==> src/rtl/fetch_queue_pkg.sv <==
// Shared types and constants for the instruction fetch queue.
package fetch_queue_pkg;

    localparam int INSTR_W = 32;
    localparam int ADDR_W  = 64;
    localparam logic [ADDR_W-1:0] PC_INC = 64'd4;

    typedef enum logic {
        RUN   = 1'b0,
        DRAIN = 1'b1
    } fq_state_t;

    typedef struct packed {
        logic [INSTR_W-1:0] instr;
        logic [ADDR_W-1:0]  pc;
    } fq_entry_t;

    function automatic logic [ADDR_W-1:0] pc_advance(input logic [ADDR_W-1:0] pc);
        return pc + PC_INC;
    endfunction

endpackage

==> src/rtl/fetch_queue_if.sv <==
// Instruction-memory, redirect and decode-side signals of the fetch queue.
interface fetch_queue_if;
    import fetch_queue_pkg::*;

    logic               imem_req;
    logic [ADDR_W-1:0]  imem_addr;
    logic               imem_ack;
    logic [INSTR_W-1:0] imem_rdata;
    logic               redirect;
    logic [ADDR_W-1:0]  redirect_pc;
    logic               id_valid;
    logic [INSTR_W-1:0] id_instr;
    logic [ADDR_W-1:0]  id_pc;
    logic               id_ready;

    modport master (
        output imem_req, imem_addr, id_valid, id_instr, id_pc,
        input  imem_ack, imem_rdata, redirect, redirect_pc, id_ready
    );

    modport slave (
        input  imem_req, imem_addr, id_valid, id_instr, id_pc,
        output imem_ack, imem_rdata, redirect, redirect_pc, id_ready
    );

endinterface

==> src/rtl/fetch_queue_instr_fifo2.sv <==
// Two-entry {instr, pc} FIFO; entry 0 is always the head.
module instr_fifo2
    import fetch_queue_pkg::*;
(
    input  logic      clk,
    input  logic      reset_n,
    input  logic      push,
    input  fq_entry_t push_data,
    input  logic      pop,
    input  logic      flush,
    output fq_entry_t head,
    output logic [1:0] count
);

    fq_entry_t  entry0_r;
    fq_entry_t  entry1_r;
    logic [1:0] count_r;
    logic       push_ok_s;
    logic       pop_ok_s;

    // Qualify push/pop against occupancy so illegal requests are ignored.
    always_comb begin
        push_ok_s = push && (count_r != 2'd2);
        pop_ok_s  = pop && (count_r != 2'd0);
    end

    // Storage and occupancy update; flush only drops the count.
    always_ff @(posedge clk or negedge reset_n) begin
        if (!reset_n) begin
            entry0_r <= '0;
            entry1_r <= '0;
            count_r  <= 2'd0;
        end else if (flush) begin
            count_r <= 2'd0;
        end else begin
            case ({push_ok_s, pop_ok_s})
                2'b10: begin
                    if (count_r == 2'd0) begin
                        entry0_r <= push_data;
                    end else begin
                        entry1_r <= push_data;
                    end
                    count_r <= count_r + 2'd1;
                end
                2'b01: begin
                    entry0_r <= entry1_r;
                    count_r  <= count_r - 2'd1;
                end
                2'b11: begin
                    if (count_r == 2'd1) begin
                        entry0_r <= push_data;
                    end else begin
                        entry0_r <= entry1_r;
                        entry1_r <= push_data;
                    end
                end
                default: begin
                    count_r <= count_r;
                end
            endcase
        end
    end

    assign head  = entry0_r;
    assign count = count_r;

endmodule

==> src/rtl/fetch_queue.sv <==
// Fetch sequencer: issues one instruction-memory request at a time and
// queues returned words for decode, discarding data made stale by redirects.
module fetch_queue
    import fetch_queue_pkg::*;
#(
    parameter logic [63:0] RESET_PC = 64'h0,
    parameter int          DEPTH    = 2
) (
    input  logic          clk,
    input  logic          reset_n,
    fetch_queue_if.master bus
);

    localparam logic [1:0] FULL_CNT = 2'(DEPTH);

    fq_state_t         state_r;
    logic [ADDR_W-1:0] fetch_pc_r;
    logic [ADDR_W-1:0] pending_pc_r;
    logic [1:0]        count_s;
    fq_entry_t         head_s;
    fq_entry_t         push_data_s;
    logic              imem_req_s;
    logic              ack_s;
    logic              push_s;
    logic              pop_s;
    logic              valid_s;

    // Request level and handshake qualification; request is forced low in reset.
    always_comb begin
        if (!reset_n) begin
            imem_req_s = 1'b0;
        end else if (state_r == DRAIN) begin
            imem_req_s = 1'b1;
        end else begin
            imem_req_s = (count_s < FULL_CNT);
        end
        ack_s       = bus.imem_ack && imem_req_s;
        valid_s     = (count_s != 2'd0);
        push_s      = (state_r == RUN) && ack_s && !bus.redirect;
        pop_s       = valid_s && bus.id_ready && !bus.redirect;
        push_data_s = '{instr: bus.imem_rdata, pc: fetch_pc_r};
    end

    instr_fifo2 u_fifo (
        .clk       (clk),
        .reset_n   (reset_n),
        .push      (push_s),
        .push_data (push_data_s),
        .pop       (pop_s),
        .flush     (bus.redirect),
        .head      (head_s),
        .count     (count_s)
    );

    // FSM and PC tracking. A redirect with a request in flight must wait for
    // that request's ack (DRAIN) before the new address can be presented.
    always_ff @(posedge clk or negedge reset_n) begin
        if (!reset_n) begin
            state_r      <= RUN;
            fetch_pc_r   <= RESET_PC;
            pending_pc_r <= 64'h0;
        end else begin
            case (state_r)
                RUN: begin
                    if (bus.redirect) begin
                        pending_pc_r <= bus.redirect_pc;
                        if (imem_req_s && !ack_s) begin
                            state_r <= DRAIN;
                        end else begin
                            fetch_pc_r <= bus.redirect_pc;
                        end
                    end else if (ack_s) begin
                        fetch_pc_r <= pc_advance(fetch_pc_r);
                    end
                end
                DRAIN: begin
                    if (ack_s) begin
                        state_r    <= RUN;
                        fetch_pc_r <= bus.redirect ? bus.redirect_pc : pending_pc_r;
                        if (bus.redirect) begin
                            pending_pc_r <= bus.redirect_pc;
                        end
                    end else if (bus.redirect) begin
                        pending_pc_r <= bus.redirect_pc;
                    end
                end
                default: begin
                    state_r <= RUN;
                end
            endcase
        end
    end

    assign bus.imem_req  = imem_req_s;
    assign bus.imem_addr = fetch_pc_r;
    assign bus.id_valid  = valid_s;
    assign bus.id_instr  = head_s.instr;
    assign bus.id_pc     = head_s.pc;

endmodule

==> src/flat_wrapper.sv <==
// flat-port wrapper written by rule: the top's interface ports become plain ports
module fetch_queue_flat import fetch_queue_pkg::*;
#(
    parameter logic [63:0] RESET_PC = 64'h0,
    parameter int          DEPTH    = 2
)
  (clk, reset_n, bus_imem_req, bus_imem_addr, bus_id_valid, bus_id_instr, bus_id_pc, bus_imem_ack, bus_imem_rdata, bus_redirect, bus_redirect_pc, bus_id_ready);
  fetch_queue_if bus_i ();
  input  logic clk;
  input  logic reset_n;
  output wire logic [$bits(bus_i.imem_req)-1:0] bus_imem_req;
  output wire logic [$bits(bus_i.imem_addr)-1:0] bus_imem_addr;
  output wire logic [$bits(bus_i.id_valid)-1:0] bus_id_valid;
  output wire logic [$bits(bus_i.id_instr)-1:0] bus_id_instr;
  output wire logic [$bits(bus_i.id_pc)-1:0] bus_id_pc;
  input wire logic [$bits(bus_i.imem_ack)-1:0] bus_imem_ack;
  input wire logic [$bits(bus_i.imem_rdata)-1:0] bus_imem_rdata;
  input wire logic [$bits(bus_i.redirect)-1:0] bus_redirect;
  input wire logic [$bits(bus_i.redirect_pc)-1:0] bus_redirect_pc;
  input wire logic [$bits(bus_i.id_ready)-1:0] bus_id_ready;
  assign bus_imem_req = bus_i.imem_req;
  assign bus_imem_addr = bus_i.imem_addr;
  assign bus_id_valid = bus_i.id_valid;
  assign bus_id_instr = bus_i.id_instr;
  assign bus_id_pc = bus_i.id_pc;
  assign bus_i.imem_ack = bus_imem_ack;
  assign bus_i.imem_rdata = bus_imem_rdata;
  assign bus_i.redirect = bus_redirect;
  assign bus_i.redirect_pc = bus_redirect_pc;
  assign bus_i.id_ready = bus_id_ready;
  fetch_queue #(.RESET_PC(RESET_PC), .DEPTH(DEPTH)) u_core (.clk(clk), .reset_n(reset_n), .bus(bus_i));
endmodule
==> config.mk <==
export PLATFORM = asap7
export DESIGN_NAME = fetch_queue_flat
export DESIGN_NICKNAME = d
export VERILOG_FILES = /design/src/rtl/fetch_queue_pkg.sv /design/src/rtl/fetch_queue_if.sv /design/src/rtl/fetch_queue_instr_fifo2.sv /design/src/rtl/fetch_queue.sv /design/src/flat_wrapper.sv
export SDC_FILE = /design/constraint.sdc
export NUM_CORES = 1
export LEC_CHECK = 0
export BUFFER_PORTS_ARGS = -buffer_cell BUFx2_ASAP7_75t_R
export CORE_UTILIZATION = 49
export CORNER = BC
export DETAILED_ROUTE_END_ITERATION = 12
export MAX_ROUTING_LAYER = M5
export PLACE_DENSITY = 0.71
export SKIP_CTS_REPAIR_TIMING = 1
export SYNTH_ARGS = -nofsm -noshare
export SYNTH_HDL_FRONTEND = slang
export SYNTH_SLANG_ARGS = --single-unit
==> constraint.sdc <==
# times in ps, capacitances in fF
create_clock -name clk -period 320 [get_ports clk]
set_input_delay 32 -clock clk [delete_from_list [all_inputs] [get_ports clk]]
set_output_delay 32 -clock clk [all_outputs]
set_load 0.5 [all_outputs]
==> Implementation_results.wiki, run 1 <==
{| class="wikitable"
! Metric !! Value
|-
| Nature of the critical path startpoint || flop
|-
| HPWL Detailed || 4.31 mm
|-
| Worst setup slack after layout || 27.4 ps
|-
| Total length of routed wires || 6.28 mm
|-
| Global-route wire length before repair || 9.20 mm
|-
| Clock-pin slew reported for the worst setup and hold paths after clock tree synthesis || 13 ps
|-
| Area leader, netlist || DFFASRHQNx1_ASAP7_75t_R
|-
| Drt wl/cell || 2.40 um
|-
| Count of nets left with antenna violations after detail routing || 0
|-
| Count of mapped cells out of synthesis || 1692
|-
| Count of endpoints failing setup in the final report || 0
|-
| Post-detailed-route via-to-cell ratio || 7.44
|-
| Port Buffer Count || 262
|-
| Initial drt markers || 480
|-
| Arrival time reported for the critical path endpoint || 353 ps
|-
| Number of detailed-route iterations in the first pass || 4
|-
| CTS Root Buffer Type || BUFx8_ASAP7_75t_R
|-
| Main flop type after synthesis || DFFASRHQNx1_ASAP7_75t_R
|-
| Combined area of all synthesized cells || 241 sq um
|-
| Die area || 585 sq um
|-
| Fin crit share || 91.4%
|-
| Upper clock frequency limit || 3420 MHz
|-
| Die span in y || 24.2 um
|-
| Final hold viol count || 2
|-
| Fraction of synthesized cell area taken by the top area cell type || 50.7%
|-
| Power per cell area || 14800 nW/um^2
|-
| R2r endpoint || u_core.u_fifo.head[29]$_DFFE_PN0P_
|-
| Yosys cell types || 32
|-
| Total I/O pin count || 263
|-
| Top post-synthesis cells by area || DFFASRHQNx1_ASAP7_75t_R 51%, AO21x1_ASAP7_75t_R 11%, OA21x2_ASAP7_75t_R 6.3%
|-
| Crit. End Element || flop
|-
| Number of global-route vias before repair || 16200
|-
| Status || complete, but fails checks
|-
| Average instance area after synthesis || 0.143 sq um
|-
| Depth of the worst register-to-register path || 7
|-
| Ranking of synthesized cells by instance count || 323 x DFFASRHQNx1_ASAP7_75t_R, 295 x AO21x1_ASAP7_75t_R, 240 x INVx1_ASAP7_75t_R
|-
| Worst hold slack after final layout || -0.208 ps
|-
| Vias after detailed routing || 19500
|-
| Required time at the worst-slack endpoint || 380 ps
|-
| Pin count of the biggest net entering global routing || 120
|-
| Worst-Skew Late Latency || 70 ps
|-
| Min-delay worst type || input pin to async pin
|-
| CTS tree || built
|-
| Failing checks || hold timing
|-
| Routability congestion estimate || 0.641
|-
| Initial Utilization || 49.8%
|-
| Most instantiated library cell after synthesis || DFFASRHQNx1_ASAP7_75t_R
|-
| TritonCTS Buffers || 18
|-
| Num Clock Sinks || 323
|-
| Final layout net count || 2544
|-
| Post-Route Setup TNS || 0 ps
|-
| Fraction of final layout cells sized beyond drive strength 1 || 35.2%
|-
| Area of the core || 484 sq um
|-
| Kind of critical path || flop to flop
|-
| Placement row count || 81
|-
| Area after DPL || 275 sq um
|-
| Area of all placed cells without fillers || 300 sq um
|-
| Critical path fanouts, max || 40
|-
| Number of buffers on the longest clock path || 3
|-
| Die W || 24.2 um
|-
| Diodes inserted || 0
|-
| Tightest Pin Transition || 222 ps
|-
| Post-route DRC violation count || 0
|-
| Global router's overall resource usage || 15.9%
|-
| Setup repair after global routing missed its margin || no
|-
| Post-Route Skew || 7.16 ps
|-
| Sequential-to-total area share from yosys stat || 50.7%
|-
| Maximum resistive drop on vdd || 6.11 mV
|-
| Reg-to-reg slack, setup || 27 ps
|-
| Dpl ws || 50.2 ps
|-
| Number of max-cap violations || 0
|-
| Number of synthesized register bits || 323
|-
| Relative slew slack || 30.6%
|-
| H-tree levels || 1
|-
| Static power due to leakage || 148 nW
|-
| Max-slew violation total from the final report || 0
|-
| Reg-to-reg critical path startpoint || u_core.u_fifo.count[0]$_DFFE_PN0P_
|-
| Period minus WS final || 293 ps
|-
| Number of warnings issued by yosys || 1
|-
| Overall overflow remaining after global route || 0
|-
| Area added between synthesis and finish || 24.1%
|-
| Async set or reset register ratio after synthesis || 100%
|}
## metal layers
layer / part of all wire [%] / vias to the layer above / track usage (%) / wire length [um]
M3: 48 / 1498 / 23.6 / 3030
M1: - / 6968 / - / -
M6: 0 / 0 / - / 0
M2: 37 / 10800 / 31.5 / 2310
M5: 2.9 / 0 / 2.42 / 180
M4: 12 / 181 / 2.65 / 754
M7: 0 / - / - / 0
## report_power, final
part | internal [mW] | switching, mW
logic | 0.698 | 0.670
registers | 1.68 | 0.210
clock network | 0.631 | 0.557
## cells in the final DEF, fill, tap and decap left out, types with 4 or more instances in the layout
cell type,Yosys,final
AO221x1_ASAP7_75t_R,5,5
OR4x1_ASAP7_75t_R,40,40
BUFx6f_ASAP7_75t_R,0,16
AOI21x1_ASAP7_75t_R,48,48
BUFx3_ASAP7_75t_R,5,21
NOR2x1_ASAP7_75t_R,55,55
INVx1_ASAP7_75t_R,240,239
AND3x1_ASAP7_75t_R,21,19
OR3x1_ASAP7_75t_R,51,50
BUFx8_ASAP7_75t_R,0,4
BUFx2_ASAP7_75t_R,122,498
AOI22x1_ASAP7_75t_R,10,10
OR5x1_ASAP7_75t_R,20,19
AO22x1_ASAP7_75t_R,22,22
AND2x2_ASAP7_75t_R,12,12
BUFx16f_ASAP7_75t_R,0,16
AND4x1_ASAP7_75t_R,4,4
OR2x2_ASAP7_75t_R,17,17
OAI21x1_ASAP7_75t_R,26,26
BUFx12_ASAP7_75t_R,0,5
AO21x1_ASAP7_75t_R,295,293
OA21x2_ASAP7_75t_R,150,150
TIEHIx1_ASAP7_75t_R,1,323
DFFASRHQNx1_ASAP7_75t_R,323,323
NAND2x1_ASAP7_75t_R,101,99
AO32x1_ASAP7_75t_R,6,6
OA211x2_ASAP7_75t_R,102,102
OAI22x1_ASAP7_75t_R,4,4
INVx3_ASAP7_75t_R,0,4
## worst max path at each step
stage                                        startpoint                                   end  slack (ps)  cells after the start
floorplan           u_core.bus.imem_addr[2]$_DFFE_PN0P_  u_core.bus.imem_addr[57]$_DFFE_PN0P_          63                      7
global placement    u_core.bus.imem_addr[2]$_DFFE_PN0P_  u_core.bus.imem_addr[38]$_DFFE_PN0P_          54                      6
detailed placement  u_core.bus.imem_addr[2]$_DFFE_PN0P_  u_core.bus.imem_addr[38]$_DFFE_PN0P_          50                      6
CTS                 u_core.bus.imem_addr[2]$_DFFE_PN0P_  u_core.bus.imem_addr[38]$_DFFE_PN0P_          41                      6
global route         u_core.u_fifo.count[0]$_DFFE_PN0P_    u_core.u_fifo.head[29]$_DFFE_PN0P_          31                      7
finish               u_core.u_fifo.count[0]$_DFFE_PN0P_    u_core.u_fifo.head[29]$_DFFE_PN0P_          27                      7
## cell families (layout without fill, tap and decap cells)
family	Yosys count	after routing	share of synthesized area [%]
buffers and inverters	367	808	8.22
other	1	323	0.0181
and+or+nand+nor	329	329	12.6
AOI/OAI and AO/OA	672	672	28.4
DFF	323	323	50.7
## registers in the layout (all words and copies together), names as in the netlist
signal,cells
u_core.pending_pc_r,64
u_core.state_r,1
u_core.u_fifo.entry1_r,96
u_core.u_fifo.head,96
u_core.bus.imem_addr,64
u_core.u_fifo.count,2
## critical path, cell delays in order, from the launching register on
cell and delay (ps):
DFFASRHQNx1_ASAP7_75t_R 52, AND2x2_ASAP7_75t_R 23, INVx1_ASAP7_75t_R 10, AND3x2_ASAP7_75t_R 29
AO21x2_ASAP7_75t_R 45, BUFx6f_ASAP7_75t_R 28, OA211x2_ASAP7_75t_R 49, AO21x1_ASAP7_75t_R 16
## area by class of cell
| class | count | area (sq um) |
|---|---|---|
| Timing Repair Buffer | 536 | 40.9 |
| Tap cell | 162 | 4.72 |
| Inverter | 240 | 10.5 |
| Tie cell | 323 | 14.1 |
| Sequential cell | 323 | 122 |
| Fill cell | 2582 | 185 |
| Multi-Input combinational cell | 1001 | 99.2 |
| Clock buffer | 25 | 7.00 |
| Clock inverter | 7 | 0.598 |
## stage by stage
step | util, % | power (mW) | cells | hold WS [ps]
final | 61.9 | 4.44 | 2617 | -0.208
after global routing | 61.9 | 4.57 | 2617 | 0.0336
after CTS | 58.3 | 4.37 | 2380 | -38.9
after detailed placement | 56.7 | 3.21 | 2348 | 33.9
after global placement | 56.7 | 3.19 | 2348 | 33.0
after floorplan | - | 2.72 | 2014 | 15.1
No activity file was read; power rests on OpenSTA's default activity.
==> run 2, diff against run 1 <==
- CORE_UTILIZATION: 49 -> 53
- PLACE_DENSITY: 0.71 -> 0.76
==> run 2 against run 1 <==
Effect of this change: the run now ends clean; clock power fell by 6%; critical path depth shrank 1; total power fell by 1.9%; core utilization increased by 4.7 points; global-route usage grew 0.78 points; clock skew is 0.79 ps higher; non-clock buffer count down 6; combinational power about the same; sequential share of layout area up 0.21 points; count of clock-buffer cells in the layout is 1 higher; via count decreased by 0.73%; largest cell class unchanged.
==> Implementation_results.wiki, run 2 (same netlist as run 1, synthesis figures left out) <==
{| class="wikitable"
! Metric !! Value
|-
| Status || completed
|-
| Kind of critical path || flop to flop
|-
| Pin count of the biggest net entering global routing || 135 (+13%)
|-
| M2 wire length || 2.11 mm (-8.7%)
|-
| Number of detailed-route iterations in the first pass || 4 (unchanged)
|-
| Count of endpoints failing setup in the final report || 0 (unchanged)
|-
| Num Clock Sinks || 323 (unchanged)
|-
| Most frequent standard cell in the layout excluding fill and tap cells || BUFx2_ASAP7_75t_R
|-
| Global-route wire length before repair || 9.01 mm (-2.1%)
|-
| Maximum resistive drop on vdd || 9.99 mV (+64%)
|-
| Final std cells w/o fill || 2603 (-0.53%)
|-
| Upper clock frequency limit || 3350 MHz (-2.0%)
|-
| Post-Route Skew || 7.95 ps (+0.794 ps)
|-
| Area after DPL || 274 sq um (-0.17%)
|-
| Reg-to-reg slack, setup || 21 ps (-6 ps)
|-
| Area added between synthesis and finish || 23.5%
|-
| Min-delay worst type || input pin to flop
|-
| Critical path fanouts, max || 10 (-75%)
|-
| Chain of cells forming the critical path || OR4x2 > OR4x1 > OR3x1 > OR5x1 > OAI21x1 > OA21x2
|-
| Initial Utilization || 53.9% (+4.0 points)
|-
| Reg-to-reg critical path startpoint || u_core.bus.imem_addr[2]$_DFFE_PN0P_
|-
| Final hold viol count || 0 (-2)
|-
| Port Buffer Count || 262 (unchanged)
|-
| Number of buffers on the longest clock path || 3 (unchanged)
|-
| Placement row count || 78 (-3.7%)
|-
| Overall power consumption || 4.36 mW (-1.9%)
|-
| M3 layer wire length in the routed design || 2.93 mm (-3.4%)
|-
| CTS tree || built
|-
| Max-slew violation total from the final report || 0 (unchanged)
|-
| Depth of the worst register-to-register path || 6 (-1)
|-
| Critical path depth in cells || 6 (-1)
|-
| H-tree levels || 1 (unchanged)
|-
| Final layout net count || 2538 (-0.24%)
|-
| Count of nets left with antenna violations after detail routing || 0 (unchanged)
|-
| Die W || 23.3 um (-3.5%)
|-
| Die span in y || 23.3 um (-3.5%)
|-
| Worst setup path startpoint || u_core.bus.imem_addr[2]$_DFFE_PN0P_
|-
| R2r endpoint || u_core.bus.imem_addr[57]$_DFFE_PN0P_
|-
| Fraction of final layout cells sized beyond drive strength 1 || 35.0% (-0.21 points)
|-
| Max stage delay on crit path || 56 ps (+4 ps)
|-
| Gate family responsible for the most delay along the worst path || simple AND/OR/NAND/NOR gates
|-
| Routability congestion estimate || 0.624 (-2.6%)
|-
| Post-route DRC violation count || 0 (unchanged)
|-
| Post-Route Setup TNS || 0 ps (unchanged)
|-
| Global router's overall resource usage || 16.7% (+0.78 points)
|-
| Setup repair after global routing missed its margin || no
|-
| Period minus WS final || 299 ps (+6.00 ps)
|-
| Top library cells by usage in the layout, fill and taps aside || 489 x BUFx2_ASAP7_75t_R, 323 x DFFASRHQNx1_ASAP7_75t_R, 323 x TIEHIx1_ASAP7_75t_R
|-
| Max stage delay cell, worst path || DFFASRHQNx1_ASAP7_75t_R
|-
| CTS Root Buffer Type || BUFx8_ASAP7_75t_R
|-
| Drt wl/cell || 2.33 um (-2.6%)
|-
| Static power due to leakage || 146 nW (-1.1%)
|-
| Power per cell area || 14600 nW/um^2 (-1.4%)
|-
| Total length of routed wires || 6.08 mm (-3.2%)
|-
| Diodes inserted || 0 (unchanged)
|-
| Area of all placed cells without fillers || 298 sq um (-0.50%)
|-
| Number of global-route vias before repair || 16100 (-0.16%)
|-
| Vias after detailed routing || 19300 (-0.73%)
|-
| Relative slew slack || 24.8% (-5.8 points)
|-
| Number of max-cap violations || 0 (unchanged)
|-
| Worst-Skew Late Latency || 69 ps (about the same)
|-
| Overall overflow remaining after global route || 0 (unchanged)
|-
| Cells after DPL || 2346 (-0.085%)
|-
| Clock-pin slew reported for the worst setup and hold paths after clock tree synthesis || 14 ps (about the same)
|-
| Required time at the worst-slack endpoint || 372 ps (-8 ps)
|-
| Area of the core || 448 sq um (-7.5%)
|-
| Critical path buffers and inverters || 0 (-2)
|-
| TritonCTS Buffers || 18 (unchanged)
|-
| HPWL Detailed || 4.32 mm (+0.29%)
|-
| Total I/O pin count || 263 (unchanged)
|-
| Nature of the critical path startpoint || flop
|-
| Length of routed M4 wiring || 859 um (+14%)
|-
| Initial drt markers || 656 (+37%)
|-
| Arrival time reported for the critical path endpoint || 351 ps (-2 ps)
|-
| Post-detailed-route via-to-cell ratio || 7.43 (-0.20%)
|-
| CP Capture Point || u_core.bus.imem_addr[57]$_DFFE_PN0P_
|-
| Final core utilization || 66.5% (+4.7 points)
|-
| Tightest Pin Transition || 241 ps (+18.7 ps)
|-
| Crit. End Element || flop
|-
| Fin crit share || 93.3% (+1.9 points)
|-
| Die area || 545 sq um (-6.9%)
|}
run 2: stage by stage:
stage | setup slack (ps) | hold WS [ps]
finish | 21.4 | 2.55
global route | 19.5 | -0.640
CTS | 22.3 | -27.1
detailed placement | 32.8 | 39.5
global placement | 37.9 | 39.1
floorplan | 63.1 | 15.1
run 2: area by class of cell:
cell class / count / area, sq um
fillers: 2330 / 150
flip-flops and latches: 323 / 122
multi-input cells: 1001 / 99.2
repair buffers: 530 / 40.1
tie cells: 323 / 14.1
inverters: 240 / 10.5
clock buffers: 26 / 6.74
well taps: 156 / 4.55
clock inverters: 4 / 0.306
run 2: worst min-delay path by stage:
| stage | from | to | depth (start not counted) |
|---|---|---|---|
| 3_5_place_dp | u_core.u_fifo.head[93]$_DFFE_PN0P_ | u_core.u_fifo.head[93]$_DFFE_PN0P_ | 1 |
| 6_report | bus_redirect_pc[16] | u_core.pending_pc_r[16]$_DFF_PN0_ | 4 |
| 2_1_floorplan | reset_n | u_core.bus.imem_addr[0]$_DFFE_PN0P_ | 0 |
| 4_1_cts | bus_redirect_pc[11] | u_core.pending_pc_r[11]$_DFF_PN0_ | 2 |
| 5_1_grt | bus_imem_rdata[29] | u_core.u_fifo.entry1_r[93]$_DFFE_PN0P_ | 4 |
| 3_3_place_gp | u_core.u_fifo.head[76]$_DFFE_PN0P_ | u_core.u_fifo.head[76]$_DFFE_PN0P_ | 1 |
run 2: where the power goes:
part | total [mW] | leakage [nW] | switching [mW] | internal (mW)
Clock | 1.12 | 6.81 | 0.531 | 0.590
Combinational | 1.35 | 102 | 0.663 | 0.689
Sequential | 1.88 | 37.6 | 0.206 | 1.68
Total | 4.36 | 146 | 1.40 | 2.96
run 2: worst register-to-register path: stages, from the launching register on:
cell and delay (ps):
DFFASRHQNx1_ASAP7_75t_R 56, OR4x2_ASAP7_75t_R 46, OR4x1_ASAP7_75t_R 47, OR3x1_ASAP7_75t_R 55, OR5x1_ASAP7_75t_R 50, OAI21x1_ASAP7_75t_R 11, OA21x2_ASAP7_75t_R 18
run 2: per-layer routing:
layer	global-route usage (%)	up-vias	share of wire [%]
M1	-	6954	-
M2	32.9	10600	35
M3	24.7	1580	48
M4	3.31	189	14
M5	2.44	0	3.0
M6	-	0	0
M7	-	-	0
==> run 3, diff against run 2 <==
- ABC_CLOCK_PERIOD_IN_PS: not set -> 270
- PLACE_DENSITY: 0.76 -> 0.79
- clock period: 320 -> 270 ps (I/O delays scaled with it)
==> run 3 against run 2 <==
Effect of this change: the flow now finishes with violations (setup timing); fmax is 6.1% higher; wire length is 4.6% higher; clock skew is 0.38 ps higher; non-clock buffer count is 92 higher; clock power is 21% higher; critical path depth is 1 higher; register-to-register slack worse by 33 ps; final cell count is 3.6% higher; first-iteration DRC count is 0.61% higher; largest cell class unchanged.
==> Implementation_results.wiki, run 3 (same netlist as run 1, synthesis figures left out) <==
{| class="wikitable"
! Metric !! Value
|-
| Status || complete, but fails checks
|-
| Failing checks || setup timing
|-
| Number of buffers on the longest clock path || 3 (unchanged)
|-
| Worst hold slack after final layout || 0.784 ps (-1.77 ps)
|-
| Max stage delay cell, worst path || DFFASRHQNx1_ASAP7_75t_R
|-
| Static power due to leakage || 155 nW (+6.2%)
|-
| Final layout net count || 2630 (+3.6%)
|-
| Initial drt markers || 660 (+0.61%)
|-
| Gate family responsible for the most delay along the worst path || simple AND/OR/NAND/NOR gates
|-
| Final core utilization || 68.4% (+1.9 points)
|-
| TritonCTS Buffers || 18 (unchanged)
|-
| Global router's overall resource usage || 17.0% (+0.30 points)
|-
| Critical path buffers and inverters || 2 (+2)
|-
| Fraction of final layout cells sized beyond drive strength 1 || 37.4% (+2.4 points)
|-
| Count of endpoints failing setup in the final report || 13 (+13)
|-
| Arrival time reported for the critical path endpoint || 333 ps (-17 ps)
|-
| Post-route DRC violation count || 0 (unchanged)
|-
| HPWL Detailed || 4.38 mm (+1.5%)
|-
| Fin crit share || 104% (+11 points)
|-
| H-tree levels || 1 (unchanged)
|-
| Required time at the worst-slack endpoint || 322 ps (-50 ps)
|-
| CTS Root Buffer Type || BUFx8_ASAP7_75t_R
|-
| Post-Route Skew || 8.33 ps (+0.377 ps)
|-
| Max stage delay on crit path || 53 ps (-3 ps)
|-
| Drt wl/cell || 2.36 um (+0.97%)
|-
| Die W || 23.3 um (unchanged)
|-
| Clock-pin slew reported for the worst setup and hold paths after clock tree synthesis || 15 ps (about the same)
|-
| Die span in y || 23.3 um (unchanged)
|-
| Relative slew slack || 17.1% (-7.7 points)
|-
| Overall power consumption || 5.28 mW (+21%)
|-
| Power share of the combinational group || 32.8% (+1.8 points)
|-
| Num Clock Sinks || 323 (unchanged)
|-
| Upper clock frequency limit || 3550 MHz (+6.1%)
|-
| # fillers || 2187 (-6.1%)
|-
| Area added between synthesis and finish || 27.0%
|-
| Die area || 545 sq um (unchanged)
|-
| Worst setup slack after layout || -11.4 ps (-32.8 ps)
|-
| Internal power summed over all cells || 3.55 mW (+20%)
|-
| Count of nets left with antenna violations after detail routing || 0 (unchanged)
|-
| Number of global-route vias before repair || 16300 (+1.1%)
|-
| Placement row count || 78 (unchanged)
|-
| Period minus WS final || 281 ps (-17.2 ps)
|-
| Routability congestion estimate || 0.636 (+1.9%)
|-
| Global-route wire length before repair || 9.15 mm (+1.5%)
|-
| Max-slew violation total from the final report || 0 (unchanged)
|-
| Overall overflow remaining after global route || 0 (unchanged)
|-
| Tightest Pin Transition || 265 ps (+24.6 ps)
|-
| Pin count of the biggest net entering global routing || 141 (+4.4%)
|-
| Crit. End Element || flop
|-
| Port Buffer Count || 262 (unchanged)
|-
| Diodes inserted || 0 (unchanged)
|-
| Top library cells by usage in the layout, fill and taps aside || 558 x BUFx2_ASAP7_75t_R, 323 x DFFASRHQNx1_ASAP7_75t_R, 323 x TIEHIx1_ASAP7_75t_R
|-
| Initial Utilization || 53.9% (unchanged)
|-
| Area of the core || 448 sq um (unchanged)
|-
| Total length of routed wires || 6.36 mm (+4.6%)
|-
| Number of max-cap violations || 0 (unchanged)
|-
| Clock share of power || 25.5% (-0.2 points)
|-
| Final hold viol count || 0 (unchanged)
|-
| Most frequent standard cell in the layout excluding fill and tap cells || BUFx2_ASAP7_75t_R
|-
| Vias after detailed routing || 20000 (+3.2%)
|-
| Net switching share of the total power || 32.8% (+0.64 points)
|-
| Power per cell area || 17200 nW/um^2 (+18%)
|-
| Chain of cells forming the critical path || AND2x2 > INVx1 > AND3x4 > NAND2x2 > BUFx24 > OA211x2 > AOI21x1
|-
| Nature of the critical path startpoint || flop
|-
| Critical path fanouts, max || 57 (+47)
|-
| Worst-Skew Late Latency || 69 ps (about the same)
|-
| Kind of critical path || flop to flop
|-
| Total I/O pin count || 263 (unchanged)
|-
| Min-delay worst type || input pin to flop
|-
| CTS tree || built
|-
| Maximum resistive drop on vdd || 9.97 mV (-0.22%)
|-
| Post-detailed-route via-to-cell ratio || 7.40 (-0.31%)
|-
| Area after DPL || 277 sq um (+1.1%)
|-
| Area of all placed cells without fillers || 307 sq um (+2.9%)
|-
| Flop pwr share || 41.8% (-1.4 points)
|-
| Setup repair after global routing missed its margin || no
|-
| Net switching power || 1.73 mW (+24%)
|-
| Number of detailed-route iterations in the first pass || 4 (unchanged)
|}
-- run 3: cell count changes in the layout (fill, tap and decap cells not counted), moves of 2 or more --
| cell | before | now |
|---|---|---|
| BUFx2_ASAP7_75t_R | 489 | 558 |
| BUFx3_ASAP7_75t_R | 31 | 43 |
| BUFx6f_ASAP7_75t_R | 11 | 19 |
| INVx4_ASAP7_75t_R | 1 | 5 |
| BUFx8_ASAP7_75t_R | 7 | 4 |
| BUFx24_ASAP7_75t_R | 0 | 2 |
| INVx3_ASAP7_75t_R | 4 | 2 |
-- run 3: layout make-up --
| class | instances | area (sq um) | share of cell area (%) |
|---|---|---|---|
| Tie cell | 323 | 14.1 | 4.61 |
| Inverter | 240 | 10.5 | 3.43 |
| Tap cell | 156 | 4.55 | 1.48 |
| Clock inverter | 8 | 0.933 | 0.304 |
| Sequential cell | 323 | 122 | 39.9 |
| Multi-Input combinational cell | 1001 | 99.3 | 32.4 |
| Timing Repair Buffer | 622 | 48.3 | 15.8 |
| Clock buffer | 23 | 6.37 | 2.08 |
-- run 3: path summary, 6_finish.rpt --
kind / from / end / slack, ps / depth (start not counted)
max: u_core.u_fifo.count[0]$_DFFE_PN0P_ / u_core.u_fifo.head[71]$_DFFE_PN0P_ / -11 / 7
min: bus_imem_ack / u_core.state_r$_DFF_PN0_ / 0.8 / 4
max reg2reg: u_core.u_fifo.count[0]$_DFFE_PN0P_ / u_core.u_fifo.head[71]$_DFFE_PN0P_ / -11 / 7
min reg2reg: u_core.u_fifo.head[90]$_DFFE_PN0P_ / u_core.u_fifo.head[90]$_DFFE_PN0P_ / 39 / 1
max in group asynchronous: reset_n / u_core.u_fifo.head[23]$_DFFE_PN0P_ / 99 / 8
min in group asynchronous: reset_n / u_core.u_fifo.count[0]$_DFFE_PN0P_ / 2 / 5
-- run 3: power groups by stage --
stage	Sequential (mW)	Clock, mW	Combinational [mW]
2_1_floorplan	2.22	0	0.994
3_3_place_gp	2.23	0	1.58
3_5_place_dp	2.24	0	1.60
4_1_cts	2.20	1.34	1.61
5_1_grt	2.22	1.39	1.81
6_report	2.21	1.35	1.73
-- run 3: per-layer routing --
layer	global-route usage, %	wire length [um]	up-vias
M1	-	-	7139
M7	-	0	-
M4	3.34	897	185
M2	33.7	2180	10900
M3	25.1	3100	1705
M6	-	0	0
M5	2.34	179	0
-- run 3: through the flow --
stage / cells / setup WS [ps] / setup TNS [ps]
after floorplan: 2014 / 13.1 / 0
after global placement: 2368 / 22.5 / 0
after detailed placement: 2368 / 19.7 / 0
after CTS: 2399 / 11.3 / 0
after global routing: 2696 / 1.37 / 0
final: 2696 / -11.4 / -105
-- run 3: tightest hold or removal path: stages --
cell and delay (ps):
BUFx2_ASAP7_75t_R 10, BUFx2_ASAP7_75t_R 13, OA211x2_ASAP7_75t_R 22, AOI21x1_ASAP7_75t_R 8
